### config.mk
export PLATFORM = asap7
export DESIGN_NAME = pc_gen_unit_flat
export DESIGN_NICKNAME = d
export VERILOG_FILES = /design/src/rtl/pc_gen_if.sv /design/src/rtl/pc_gen_unit.sv /design/src/flat_wrapper.sv
export SDC_FILE = /design/constraint.sdc
export NUM_CORES = 1
export LEC_CHECK = 0
export CORE_ASPECT_RATIO = 0.5
export CORE_MARGIN = 1.5
export CORE_UTILIZATION = 35
export CORNER = BC
export CTS_BUF_LIST = BUFx4_ASAP7_75t_R BUFx8_ASAP7_75t_R
export CTS_CLUSTER_SIZE = 10
export DETAILED_ROUTE_END_ITERATION = 6
export DONT_BUFFER_PORTS = 1
export GPL_ROUTABILITY_DRIVEN = 0
export PLACE_DENSITY = 0.49
export SLEW_MARGIN = 20
export SYNTH_ARGS = -nofsm -noshare
export SYNTH_HDL_FRONTEND = slang
export SYNTH_SLANG_ARGS = --single-unit
export TNS_END_PERCENT = 30
### constraint.sdc
# times in ps, capacitances in fF
create_clock -name clk -period 340 [get_ports clk]
set_input_delay 51 -clock clk [delete_from_list [all_inputs] [get_ports clk]]
set_output_delay 51 -clock clk [all_outputs]
set_load 5 [all_outputs]
### src/rtl/pc_gen_if.sv
// Fetch-side bundle between the redirect sources (trap, EX, BTB), the next-PC generator
// and the I-cache. The slave side is the PC generator itself.
interface pc_gen_if #(
  parameter int unsigned PC_WIDTH = 32
);
  logic                stall_i;
  logic                trap_vld_i;
  logic [PC_WIDTH-1:0] trap_pc_i;
  logic                ex_redir_i;
  logic [PC_WIDTH-1:0] ex_pc_i;
  logic                btb_hit_i;
  logic [PC_WIDTH-1:0] btb_pc_i;
  logic                btb_call_i;
  logic                btb_ret_i;
  logic [PC_WIDTH-1:0] pc_o;
  logic                pc_vld_o;
  logic                pend_o;
  logic                ras_empty_o;
  logic                misalign_o;

  modport master (
    output stall_i, trap_vld_i, trap_pc_i, ex_redir_i, ex_pc_i,
           btb_hit_i, btb_pc_i, btb_call_i, btb_ret_i,
    input  pc_o, pc_vld_o, pend_o, ras_empty_o, misalign_o
  );

  modport slave (
    input  stall_i, trap_vld_i, trap_pc_i, ex_redir_i, ex_pc_i,
           btb_hit_i, btb_pc_i, btb_call_i, btb_ret_i,
    output pc_o, pc_vld_o, pend_o, ras_empty_o, misalign_o
  );
endinterface

### src/rtl/pc_gen_unit.sv
// Next-PC generator for the IF stage: fixed-priority redirect arbitration, stall-time
// redirect buffering and a circular return address stack for call/return prediction.
module pc_gen_unit #(
  parameter int unsigned         PC_WIDTH     = 32,
  parameter logic [PC_WIDTH-1:0] RESET_VECTOR = '0,
  parameter int unsigned         RAS_DEPTH    = 4
) (
  input  logic    clk,
  input  logic    rst_n,
  pc_gen_if.slave bus
);

  localparam int unsigned      PTR_W   = (RAS_DEPTH > 1) ? $clog2(RAS_DEPTH) : 1;
  localparam int unsigned      CNT_W   = $clog2(RAS_DEPTH + 1);
  localparam logic [CNT_W-1:0] CNT_MAX = CNT_W'(RAS_DEPTH);

  typedef enum logic [1:0] {
    RUN       = 2'd0,
    HOLD      = 2'd1,
    HOLD_PEND = 2'd2
  } state_e;

  state_e              state_q, state_d;
  logic [PC_WIDTH-1:0] pc_q, pc_d;
  logic [PC_WIDTH-1:0] pc_inc;
  logic                vld_q, vld_d;
  logic [PC_WIDTH-1:0] buf_pc_q, buf_pc_d;
  logic                buf_trap_q, buf_trap_d;

  logic [PC_WIDTH-1:0] ras_mem_q [RAS_DEPTH];
  logic [PTR_W-1:0]    ras_ptr_q;
  logic [PTR_W-1:0]    ras_top_idx;
  logic [CNT_W-1:0]    ras_cnt_q;
  logic [PC_WIDTH-1:0] ras_top;
  logic                ras_empty;
  logic                ras_push;
  logic                ras_pop;
  logic                ras_clr;

  // Count saturates at the depth: a push on a full stack overwrites the oldest slot.
  function automatic logic [CNT_W-1:0] cnt_sat_inc(input logic [CNT_W-1:0] c);
    return (c == CNT_MAX) ? c : c + CNT_W'(1);
  endfunction

  assign pc_inc      = pc_q + PC_WIDTH'(4);
  assign ras_empty   = (ras_cnt_q == '0);
  assign ras_top_idx = ras_ptr_q - PTR_W'(1);
  assign ras_top     = ras_mem_q[ras_top_idx];

  always_comb begin
    state_d    = state_q;
    pc_d       = pc_q;
    vld_d      = 1'b1;
    buf_pc_d   = buf_pc_q;
    buf_trap_d = buf_trap_q;
    ras_push   = 1'b0;
    ras_pop    = 1'b0;
    ras_clr    = 1'b0;

    if (bus.stall_i) begin
      // PC and RAS frozen; only the redirect buffer can change.
      unique case (state_q)
        RUN, HOLD: begin
          if (bus.trap_vld_i) begin
            buf_pc_d   = bus.trap_pc_i;
            buf_trap_d = 1'b1;
            state_d    = HOLD_PEND;
          end else if (bus.ex_redir_i) begin
            buf_pc_d   = bus.ex_pc_i;
            buf_trap_d = 1'b0;
            state_d    = HOLD_PEND;
          end else begin
            state_d    = HOLD;
          end
        end
        HOLD_PEND: begin
          // A buffered trap outranks any later EX redirect.
          if (bus.trap_vld_i) begin
            buf_pc_d   = bus.trap_pc_i;
            buf_trap_d = 1'b1;
          end else if (bus.ex_redir_i && !buf_trap_q) begin
            buf_pc_d   = bus.ex_pc_i;
          end
        end
        default: state_d = RUN;
      endcase
    end else begin
      state_d = RUN;
      if (bus.trap_vld_i) begin
        pc_d    = bus.trap_pc_i;
        ras_clr = 1'b1;
      end else if (bus.ex_redir_i) begin
        pc_d    = bus.ex_pc_i;
      end else if (state_q == HOLD_PEND) begin
        pc_d    = buf_pc_q;
        ras_clr = buf_trap_q;
      end else if (!vld_q) begin
        // First cycle out of reset: the reset vector itself is the first fetch address.
        pc_d    = pc_q;
      end else if (bus.btb_hit_i) begin
        if (bus.btb_call_i && !bus.btb_ret_i) begin
          pc_d     = bus.btb_pc_i;
          ras_push = 1'b1;
        end else if (bus.btb_ret_i && !bus.btb_call_i && !ras_empty) begin
          pc_d     = ras_top;
          ras_pop  = 1'b1;
        end else begin
          pc_d     = bus.btb_pc_i;
        end
      end else begin
        pc_d    = pc_inc;
      end
    end
  end

  always_ff @(posedge clk or negedge rst_n) begin
    if (!rst_n) begin
      state_q    <= RUN;
      pc_q       <= RESET_VECTOR;
      vld_q      <= 1'b0;
      buf_trap_q <= 1'b0;
    end else begin
      state_q    <= state_d;
      pc_q       <= pc_d;
      vld_q      <= vld_d;
      buf_trap_q <= buf_trap_d;
    end
  end

  always_ff @(posedge clk) begin
    buf_pc_q <= buf_pc_d;
  end

  always_ff @(posedge clk or negedge rst_n) begin
    if (!rst_n) begin
      ras_ptr_q <= '0;
      ras_cnt_q <= '0;
    end else if (ras_clr) begin
      ras_cnt_q <= '0;
    end else if (ras_push) begin
      ras_ptr_q <= ras_ptr_q + PTR_W'(1);
      ras_cnt_q <= cnt_sat_inc(ras_cnt_q);
    end else if (ras_pop) begin
      ras_ptr_q <= ras_top_idx;
      ras_cnt_q <= ras_cnt_q - CNT_W'(1);
    end
  end

  always_ff @(posedge clk) begin
    if (ras_push) begin
      ras_mem_q[ras_ptr_q] <= pc_inc;
    end
  end

  assign bus.pc_o        = pc_q;
  assign bus.pc_vld_o    = vld_q;
  assign bus.pend_o      = (state_q == HOLD_PEND);
  assign bus.ras_empty_o = ras_empty;
  assign bus.misalign_o  = |pc_q[1:0];

endmodule

### src/flat_wrapper.sv
// flat-port wrapper written by rule: the top's interface ports become plain ports
module pc_gen_unit_flat 
#(
  parameter int unsigned         PC_WIDTH     = 32,
  parameter logic [PC_WIDTH-1:0] RESET_VECTOR = '0,
  parameter int unsigned         RAS_DEPTH    = 4
)
  (clk, rst_n, bus_stall_i, bus_trap_vld_i, bus_trap_pc_i, bus_ex_redir_i, bus_ex_pc_i, bus_btb_hit_i, bus_btb_pc_i, bus_btb_call_i, bus_btb_ret_i, bus_pc_o, bus_pc_vld_o, bus_pend_o, bus_ras_empty_o, bus_misalign_o);
  pc_gen_if #(.PC_WIDTH(PC_WIDTH)) bus_i ();
  input  logic clk;
  input  logic rst_n;
  input wire logic [$bits(bus_i.stall_i)-1:0] bus_stall_i;
  input wire logic [$bits(bus_i.trap_vld_i)-1:0] bus_trap_vld_i;
  input wire logic [$bits(bus_i.trap_pc_i)-1:0] bus_trap_pc_i;
  input wire logic [$bits(bus_i.ex_redir_i)-1:0] bus_ex_redir_i;
  input wire logic [$bits(bus_i.ex_pc_i)-1:0] bus_ex_pc_i;
  input wire logic [$bits(bus_i.btb_hit_i)-1:0] bus_btb_hit_i;
  input wire logic [$bits(bus_i.btb_pc_i)-1:0] bus_btb_pc_i;
  input wire logic [$bits(bus_i.btb_call_i)-1:0] bus_btb_call_i;
  input wire logic [$bits(bus_i.btb_ret_i)-1:0] bus_btb_ret_i;
  output wire logic [$bits(bus_i.pc_o)-1:0] bus_pc_o;
  output wire logic [$bits(bus_i.pc_vld_o)-1:0] bus_pc_vld_o;
  output wire logic [$bits(bus_i.pend_o)-1:0] bus_pend_o;
  output wire logic [$bits(bus_i.ras_empty_o)-1:0] bus_ras_empty_o;
  output wire logic [$bits(bus_i.misalign_o)-1:0] bus_misalign_o;
  assign bus_i.stall_i = bus_stall_i;
  assign bus_i.trap_vld_i = bus_trap_vld_i;
  assign bus_i.trap_pc_i = bus_trap_pc_i;
  assign bus_i.ex_redir_i = bus_ex_redir_i;
  assign bus_i.ex_pc_i = bus_ex_pc_i;
  assign bus_i.btb_hit_i = bus_btb_hit_i;
  assign bus_i.btb_pc_i = bus_btb_pc_i;
  assign bus_i.btb_call_i = bus_btb_call_i;
  assign bus_i.btb_ret_i = bus_btb_ret_i;
  assign bus_pc_o = bus_i.pc_o;
  assign bus_pc_vld_o = bus_i.pc_vld_o;
  assign bus_pend_o = bus_i.pend_o;
  assign bus_ras_empty_o = bus_i.ras_empty_o;
  assign bus_misalign_o = bus_i.misalign_o;
  pc_gen_unit #(.PC_WIDTH(PC_WIDTH), .RESET_VECTOR(RESET_VECTOR), .RAS_DEPTH(RAS_DEPTH)) u_core (.clk(clk), .rst_n(rst_n), .bus(bus_i));
endmodule
Word level (Yosys, flattened, before mapping)
Memories as Yosys holds them, arrays and structs flattened. Index checks and enable logic that the tools add are counted.

Flip-flop bits (word level): 73. RAM bits: 128. Input port bits: 104. Output and inout port bits: 36. Word-level logic and storage cells: 91. Memories kept: 1.

Add/sub/neg operators: 5. Equality and inequality tests: 8. Multiplexer cells: 47. Bitwise operators: 2. Reductions and logical operators: 21.

Memory list: u_core.ras_mem_q (depth 4, bits a word 32, read ports 1, clocked after Yosys merged registers in 0, wr ports 1, RTL line pc_gen_unit.sv:30) `logic [PC_WIDTH-1:0] ras_mem_q [RAS_DEPTH];`.

Operators by type and width (count): 32-bit 2-to-1 mux (11); 32-bit case mux with 2 select lines (1); 32-bit by 3-bit adder with 32-bit output, second input constant (1); 1-bit 2-to-1 mux (24); 3-bit 2-to-1 mux (4); 2-bit 2-to-1 mux (5); 4-bit AND reduction (2); 3-bit inequality test, second input constant (2); 2-bit AND reduction (3); 1-bit logical AND (4); 1-bit zero test (4); 2-bit inequality test, second input constant (2); 2-bit case mux with 2 select lines (1); 2-bit nonzero test (2); 4-bit nonzero test (1); 2-bit OR reduction (2); 3-bit by 1-bit adder with 3-bit output, second input constant (1); 3-bit == test, second input constant (1); 3-bit zero test (1); 3-bit by 2-bit inequality test with 1-bit output, second input constant (1); 3-bit nonzero test (1); 3-bit by 1-bit subtractor with 3-bit output, second input constant (1); 2-bit by 1-bit adder with 2-bit output, second input constant (1); 2-bit by 1-bit == test with 1-bit output, second input constant (1); other kinds (5) (6).

Logic depth before layout (Yosys ltp)
Gate-level depths: netlist of the first run.

Depth in word-level cells: 14. Mapped depth: 9. Mapped depth without buffers: 7.

Least setup slack after synthesis of the first run
Ideal clock, no wire load.

Kind: input to register. From: input port bus_ex_redir_i. To: memory u_core.ras_mem_q[0][10]. Setup time: 15.2 ps. Data arrival time: 230.5 ps. Required time: 324.8 ps. Slack: 94.3 ps. Stages: 8. Path buffers: 2. Cell sequence: BUFx3 > OR4x1 > INVx1 > AND3x1 > AND3x1 > BUFx2 > AND2x2 > AO21x1.

Longest elaborated chain between the ends: 5.

Ends and longest elaborated chain: start, declared (RTL line flat_wrapper.sv:15) `input wire logic [$bits(bus_i.ex_redir_i)-1:0] bus_ex_redir_i;`; 1-bit 2-to-1 mux (RTL line pc_gen_unit.sv:92) `end else if (bus.ex_redir_i) begin`; 1-bit 2-to-1 mux (RTL line pc_gen_unit.sv:89) `if (bus.trap_vld_i) begin`; 1-bit 2-to-1 mux (RTL line pc_gen_unit.sv:60) `if (bus.stall_i) begin`; 1-bit 2-to-1 mux (RTL line pc_gen_unit.sv:150) `if (ras_push) begin`; 1-bit 2-to-1 mux (not written as such) (RTL line pc_gen_unit.sv:151) `ras_mem_q[ras_ptr_q] <= pc_inc;`; end, declared (RTL line pc_gen_unit.sv:30).

Every way passes these cells.

Final worst setup path of the first run
From: register u_core.pc_q[2] (netlist: u_core.bus.pc_o[2]). To: register u_core.pc_q[30] (netlist: u_core.bus.pc_o[30]).

Longest elaborated chain between the ends: 6.

Ends and longest elaborated chain: start, declared (RTL line pc_gen_unit.sv:24) `logic [PC_WIDTH-1:0] pc_q, pc_d;`; start signal, assigned (RTL line pc_gen_unit.sv:124) `pc_q <= pc_d;`; 32-bit by 3-bit adder with 32-bit output (RTL line pc_gen_unit.sv:45) `assign pc_inc = pc_q + PC_WIDTH'(4);`; 32-bit 2-to-1 mux (RTL line pc_gen_unit.sv:100) `end else if (bus.btb_hit_i) begin`; 32-bit 2-to-1 mux (RTL line pc_gen_unit.sv:97) `end else if (!vld_q) begin`; 32-bit 2-to-1 mux (RTL line pc_gen_unit.sv:94) `end else if (state_q == HOLD_PEND) begin`; 32-bit 2-to-1 mux (RTL line pc_gen_unit.sv:92); 32-bit 2-to-1 mux (RTL line pc_gen_unit.sv:89).

Every way passes these cells. The select of a mux whose other input is x is not followed. A chain may end at the register's enable or synchronous reset.

==> results of run 1 <==
[area by class of cell]
| cell class | instances | area (µm²) | area share |
|---|---|---|---|
| tap | 138 | 4.02 | 0.0238 |
| clock inverter | 2 | 0.131 | 0.000777 |
| timing repair buffer | 34 | 3.24 | 0.0192 |
| multi-input combinational | 869 | 86.5 | 0.512 |
| tie | 42 | 1.84 | 0.0109 |
| clock buffer | 34 | 5.29 | 0.0313 |
| inverter | 129 | 5.66 | 0.0335 |
| sequential | 201 | 62.2 | 0.368 |
[kinds of logic after synthesis]
kind of cell | after synthesis | synth area share
other | 1 | 0.000270
AOI/OAI and AO/OA | 440 | 0.286
xor gates and xnor gates | 24 | 0.0239
and+or+nand+nor | 405 | 0.225
buffers and inverters | 226 | 0.0813
DFF | 201 | 0.384
[worst max-delay path by stage]
stage                        from                      end  slack [ps]
6_report       u_core.bus.pc_o[2]      u_core.bus.pc_o[30]          50
5_1_grt        u_core.bus.pc_o[2]      u_core.bus.pc_o[30]          45
4_1_cts        u_core.bus.pc_o[2]      u_core.bus.pc_o[30]          53
3_5_place_dp   u_core.bus.pc_o[2]      u_core.bus.pc_o[30]          55
3_3_place_gp   u_core.bus.pc_o[2]      u_core.bus.pc_o[30]          59
2_1_floorplan      bus_ex_redir_i  u_core.ras_mem_q[0][10]          94
[state kept, by name, indices dropped and copies added (netlist names)]
| signal | cells |
|---|---|
| u_core.buf_pc_q | 32 |
| u_core.buf_trap_q | 1 |
| u_core.bus.pc_o | 32 |
| u_core.bus.pc_vld_o | 1 |
| u_core.ras_cnt_q | 3 |
| u_core.ras_mem_q | 128 |
| u_core.ras_ptr_q | 2 |
| u_core.state_q | 2 |
[per-layer routing]
layer  vias up  routed length, µm  track usage
M3         869               1770        0.144
M5           2                293       0.0310
M7           -                  0            0
M6           0                  0            0
M2        6790               2150        0.245
M4         177                525       0.0298
M1        4394                  -            -
[where the power goes]
part | switching, W | internal, W
registers | 0.0000792 | 0.000981
logic | 0.000325 | 0.000247
clock network | 0.000322 | 0.000395
[cells in the mapped netlist, types with 8 or more instances]
library cell | count | share of area
AO21x1 | 161 | 0.087
DFFHQNx1 | 160 | 0.29
INVx1 | 128 | 0.035
NAND2x1 | 112 | 0.061
OA211x2 | 105 | 0.076
OA21x2 | 97 | 0.061
AND2x2 | 90 | 0.049
BUFx2 | 83 | 0.037
NOR2x1 | 69 | 0.037
OR3x1 | 59 | 0.032
DFFASRHQNx1 | 41 | 0.096
AO221x1 | 22 | 0.020
OR2x2 | 22 | 0.012
OAI21x1 | 21 | 0.015
XNOR2x2 | 21 | 0.021
OR4x1 | 20 | 0.013
AOI21x1 | 18 | 0.013
AND3x1 | 14 | 0.0076
BUFx3 | 8 | 0.0043
[metrics by stage]
step	worst slack [ps]	hold slack, ps	instance area (µm²)
final	50.2	1.20	169
after global routing	44.8	0.0819	169
after CTS	52.9	0.0817	169
after detailed placement	54.8	35.6	163
after global placement	59.2	36.1	163
after floorplan	94.3	34.1	164
[cells in the final DEF, fill, tap and decap left out, drive strengths merged, types with 23 or more instances in the layout]
cell	instances
OA21	97
BUF	68
DFFASRHQN	41
AND2	90
AO21	161
OR2	23
INV	131
OA211	105
NOR2	69
DFFHQN	160
NAND2	112
XNOR2	23
OR3	62
TIEHI	42
[worst max-delay path, stage by stage, from the launching register on]
cell and delay (ps):
DFFASRHQNx1 55, OR5x1 53, OR3x2 51, OR4x2 45, NOR2x1 18, XNOR2x2 29, AO221x1 19
==> metrics.cfg, run 1 <==
[finish]
utilization=0.374
antennaDiodeCount=0
fillCellCount=2211
layout-drive-gt1-share=0.317
fin_nets=1405
fin_cells=1449
area_delta_synth_final_pct=4.30

[yosys]
netlist_area_um2=162
syn_inst=1297
ys_seq_area_frac=0.384
ys_types=40
async_reset_ff_frac=0.204
yosysWarnings=1
ys_ff_latch=201
ys.flop_type=DFFHQNx1
synth.avg_cell_area_um2=0.125

[die]
start_util=0.359
fp.dieW_um=33.4
coreArea_um2=451
die_h_um=18.2
dieArea_um2=609
rows=55
num_io_pins=140

[route]
antenna_left=0
dr.first_iter.drc_count=339
avgRoutedWirePerCell_um=3.27
drc=0
dr_total_vias=12200
dr.pass1.iters=4
via_per_inst=8.44
routed_wl_um=4740

[sta]
maxSlewViolCount=0
rsz0062_at_grt=no
tightest_slew_ps=176
timing.final.crit_share=0.852
skew_ps=5.93
final_hold_viol_count=0
finalSetupViolCount=0
period_needed_ps=290
clock.fmax_ghz=3.45
slew-limit-headroom=0.449
finalSetupTns_ps=0

[clock_tree]
cts_buffers=24
cts_resized=0
cts-root-buf=BUFx8
cts.sinks=201
cts_hold_buf=5
cts_setup_buffers=0
clkTransAtPathRegs_ps=12
clock_path_buffers=3
cts_tree=done
clkLatencyLatePin_ps=65
h-tree-depth=1

[placement]
dp_cells=1407
dp_hpwl_um=3440
port_buffers=0

[setup_path]
r2r_start=u_core.bus.pc_o[2]
worstRegToRegCells=6
crit_fanout=14
arrival_ps=338
r2r_slack_ps=50
end_kind=flip-flop
worst-endpoint-required_ps=388
worstSetupPathType=reg2reg
cp-start-kind=flip-flop
reg2reg_to=u_core.bus.pc_o[30]

[min_path]
worstHoldStart=bus_trap_pc_i[15]
min_path_cells=3
hp-class=in2reg
min_to=u_core.buf_pc_q[15]

[pwr]
power_w=0.00235
vdd.ir_drop.worst_v=0.00518
power.density_nw_per_um2=13900
p_leak_nw=106

[global_route]
grt.total_usage=0.0910
overflow=0
grt_pass1_wl_um=6740
grt_max_degree=55
grt_pass1_vias=10300

[job]
maxCapViolCount=0

[run_status]
status=finished, final reports clean

(Power assumes the default switching activity.)
==> inputs of run 2 (changes only) <==
ABC_AREA = 1   (was default)
==> metrics.cfg, run 2 <==
[route]
routed_wl_um=4580  ; -3.5%
dr_total_vias=11700  ; -4.4%
route.m3.wl_um=2090  ; +18%
highest_layer=M5
drc=0  ; unchanged
avgRoutedWirePerCell_um=3.09  ; -5.6%
antenna_left=0  ; unchanged
dr.first_iter.drc_count=220  ; -35%
via_per_inst=7.89  ; -6.5%
wl_m4_um=351  ; -33%
wl_m2_um=1910  ; -11%
dr.pass1.iters=4  ; unchanged

[finish]
area_delta_synth_final_pct=5.88
finalInstanceArea_um2=178  ; +5.5%
max_flop_register=u_core.ras_mem_q
fillCellCount=2270  ; +2.7%
layout-drive-gt1-share=0.181  ; -0.136
largest_register_ffs=128  ; unchanged
layout_commonest_cell=AO21x1
antennaDiodeCount=0  ; unchanged
layout_common_cells=189 x AO21x1, 183 x NOR2x1, 160 x DFFHQNx1
fin_nets=1431  ; +1.9%

[placement]
place_area_um2=170  ; +4.4%
port_buffers=0  ; unchanged
dp_hpwl_um=3460  ; +0.46%

[pwr]
p_leak_nw=100  ; -5.5%
switching_share=0.353  ; +0.0442
p_int_w=0.00186  ; +14%
power_switching_w=0.00101  ; +40%
power_w=0.00287  ; +22%
power_frac_seq=0.406  ; -0.046
comb_power_share=0.325  ; +0.082
vdd.ir_drop.worst_v=0.00430  ; -17%
power.density_nw_per_um2=16100  ; +16%
p_clk_frac=0.269  ; -0.036

[setup_path]
worstSetupPathType=reg2reg
critPathBufInv=2  ; +2
arrival_ps=330  ; -8 ps
crit_fanout=31  ; +17
cp_top_family=simple AND/OR/NAND/NOR gates
end_kind=flip-flop
crit_chain=NOR2x1 -> INVx1 -> BUFx6f -> OAI22x1 -> NOR3x1 -> OAI21x1 -> AOI21x1 -> OAI21x1
slowest_stage=DFFASRHQNx1
cp-start-kind=flip-flop
worst-endpoint-required_ps=388  ; about the same
cp_common_cell=OAI21x1
r2r_slack_ps=58  ; +8 ps
max_stage_delay_ps=63  ; +8 ps

[sta]
finalSetupViolCount=0  ; unchanged
tightest_slew_ps=169  ; -7.78 ps
clock.fmax_ghz=3.55  ; +2.7%
timing.final.crit_share=0.830  ; -0.0226
skew_ps=4.72  ; -1.21 ps
period_needed_ps=282  ; -7.70 ps
final_hold_viol_count=0  ; unchanged
maxSlewViolCount=0  ; unchanged
rsz0062_at_grt=no
slew-limit-headroom=0.473  ; +0.0243
finalSetupTns_ps=0  ; unchanged

[yosys]
ys_seq_area_frac=0.369  ; -0.0146
ys.flop_type=DFFHQNx1
synth-simple-area-share=0.231  ; +0.00590
ys_types=37  ; -7.5%
synth_area_leaders=DFFHQNx1 28%, AO21x1 9.8%, NOR2x1 9.5%, DFFASRHQNx1 9.2%, OAI21x1 8.2%
netlist_area_um2=168  ; +4.0%
syn_inst=1286  ; -0.85%
synth_compound_area_frac=0.312  ; +0.0264
async_reset_ff_frac=0.204  ; unchanged
post-synth-top-area-cell=DFFHQNx1
yosysWarnings=1  ; unchanged
synthAdderAreaFrac=0  ; unchanged
synth.most_common_cell=AO21x1
synth.top_cells.by_count=189 x AO21x1, 183 x NOR2x1, 160 x DFFHQNx1, 119 x OAI21x1, 91 x NAND2x1
synth_comb_area_leader=compound AO/OA/AOI/OAI gates
synth_top_area_share=0.277  ; -0.0110
synth.avg_cell_area_um2=0.131  ; +4.9%
ys_ff_latch=201  ; unchanged
synthXorXnorAreaFrac=0.0200  ; -0.00394

[clock_tree]
clkLatencyLatePin_ps=63  ; -2 ps
h-tree-depth=1  ; unchanged
cts_buffers=24  ; unchanged
clock_path_buffers=3  ; unchanged
cts-root-buf=BUFx8
cts.sinks=201  ; unchanged
cts_tree=done
clkTransAtPathRegs_ps=12  ; about the same

[die]
num_io_pins=140  ; unchanged
dieArea_um2=630  ; +3.5%
die_h_um=18.5  ; +1.6%
rows=56  ; +1.8%
coreArea_um2=469  ; +3.8%
start_util=0.359  ; +0.000531
fp.dieW_um=34.0  ; +1.8%

[job]
maxCapViolCount=0  ; unchanged

[global_route]
overflow=0  ; unchanged
grt.total_usage=0.0858  ; -0.00520
grt_pass1_wl_um=6660  ; -1.2%
grt_pass1_vias=10700  ; +4.6%
grt_max_degree=48  ; -13%

[run_status]
status=finished, final reports clean

[min_path]
hp-class=in2reg

## run 2: logic make-up (layout without fill, tap and decap cells)
kind of cell,after synthesis,count (layout)
other cells,1,42
buf+inv,177,191
compound gates,481,481
xor+xnor,21,21
flops,201,201
simple gates,405,405
## run 2: worst paths after layout
kind                                      from                   to  cells after the start
setup / recovery           u_core.ras_ptr_q[0]  u_core.bus.pc_o[24]                      8
hold / removal                 bus_btb_pc_i[9]   u_core.bus.pc_o[9]                      4
setup reg to reg           u_core.ras_ptr_q[0]  u_core.bus.pc_o[24]                      8
hold reg to reg            u_core.ras_cnt_q[1]  u_core.ras_cnt_q[1]                      1
max in group asynchronous                rst_n  u_core.bus.pc_o[21]                      1
min in group asynchronous                rst_n  u_core.ras_ptr_q[0]                      1
## run 2: power groups by stage
stage / clock network [W] / registers, W / logic [W]
4_1_cts: 0.000783 / 0.00116 / 0.000934
3_3_place_gp: 0 / 0.00119 / 0.000915
2_1_floorplan: 0 / 0.00117 / 0.000817
6_report: 0.000772 / 0.00116 / 0.000933
5_1_grt: 0.000812 / 0.00117 / 0.000975
3_5_place_dp: 0 / 0.00119 / 0.000918
## run 2: final cells by class
class                      instances  area (µm²)  share of cell area
timing repair buffer              54        4.86              0.0272
clock inverter                     1      0.0583            0.000327
clock buffer                      39        6.02              0.0338
tap                              141        4.11              0.0231
sequential                       201        62.2               0.349
inverter                          97        4.43              0.0249
tie                               42        1.84              0.0103
multi-input combinational        907        94.7               0.531
## run 2: worst register-to-register path: stages, from the launching register on
cell and delay (ps):
DFFASRHQNx1 63, NOR2x1 51, INVx1 17, BUFx6f 24
OAI22x1 58, NOR3x1 18, OAI21x1 16, AOI21x1 10
OAI21x1 11
## run 2: timing repair
action | 4_1_cts | 5_1_grt
setup buffers | 0 | 0
resized for setup | 0 | 0
hold endpoints to repair | 58 | 1
endpoints found under the setup margin | 0 | 0
hold buffers | 26 | 1
## run 2: per-stage QoR
step / setup WS (ps) / hold WS, ps / utilization / cells
after detailed placement: 78.3 / 36.7 / 0.363 / 1415
after global routing: 52.8 / 0.509 / 0.380 / 1482
after CTS: 74.1 / 0.171 / 0.380 / 1481
after global placement: 79.5 / 38.1 / 0.363 / 1415
final: 57.9 / 4.06 / 0.380 / 1482
after floorplan: 129 / 34.1 / - / 1327
## run 2: layer usage
metal  global-route usage  vias to the layer above
M1                      -                     4348
M2                  0.205                     6582
M3                  0.165                      600
M4                 0.0231                      169
M5                 0.0256                        0
M6                      0                        0
M7                      0                        -
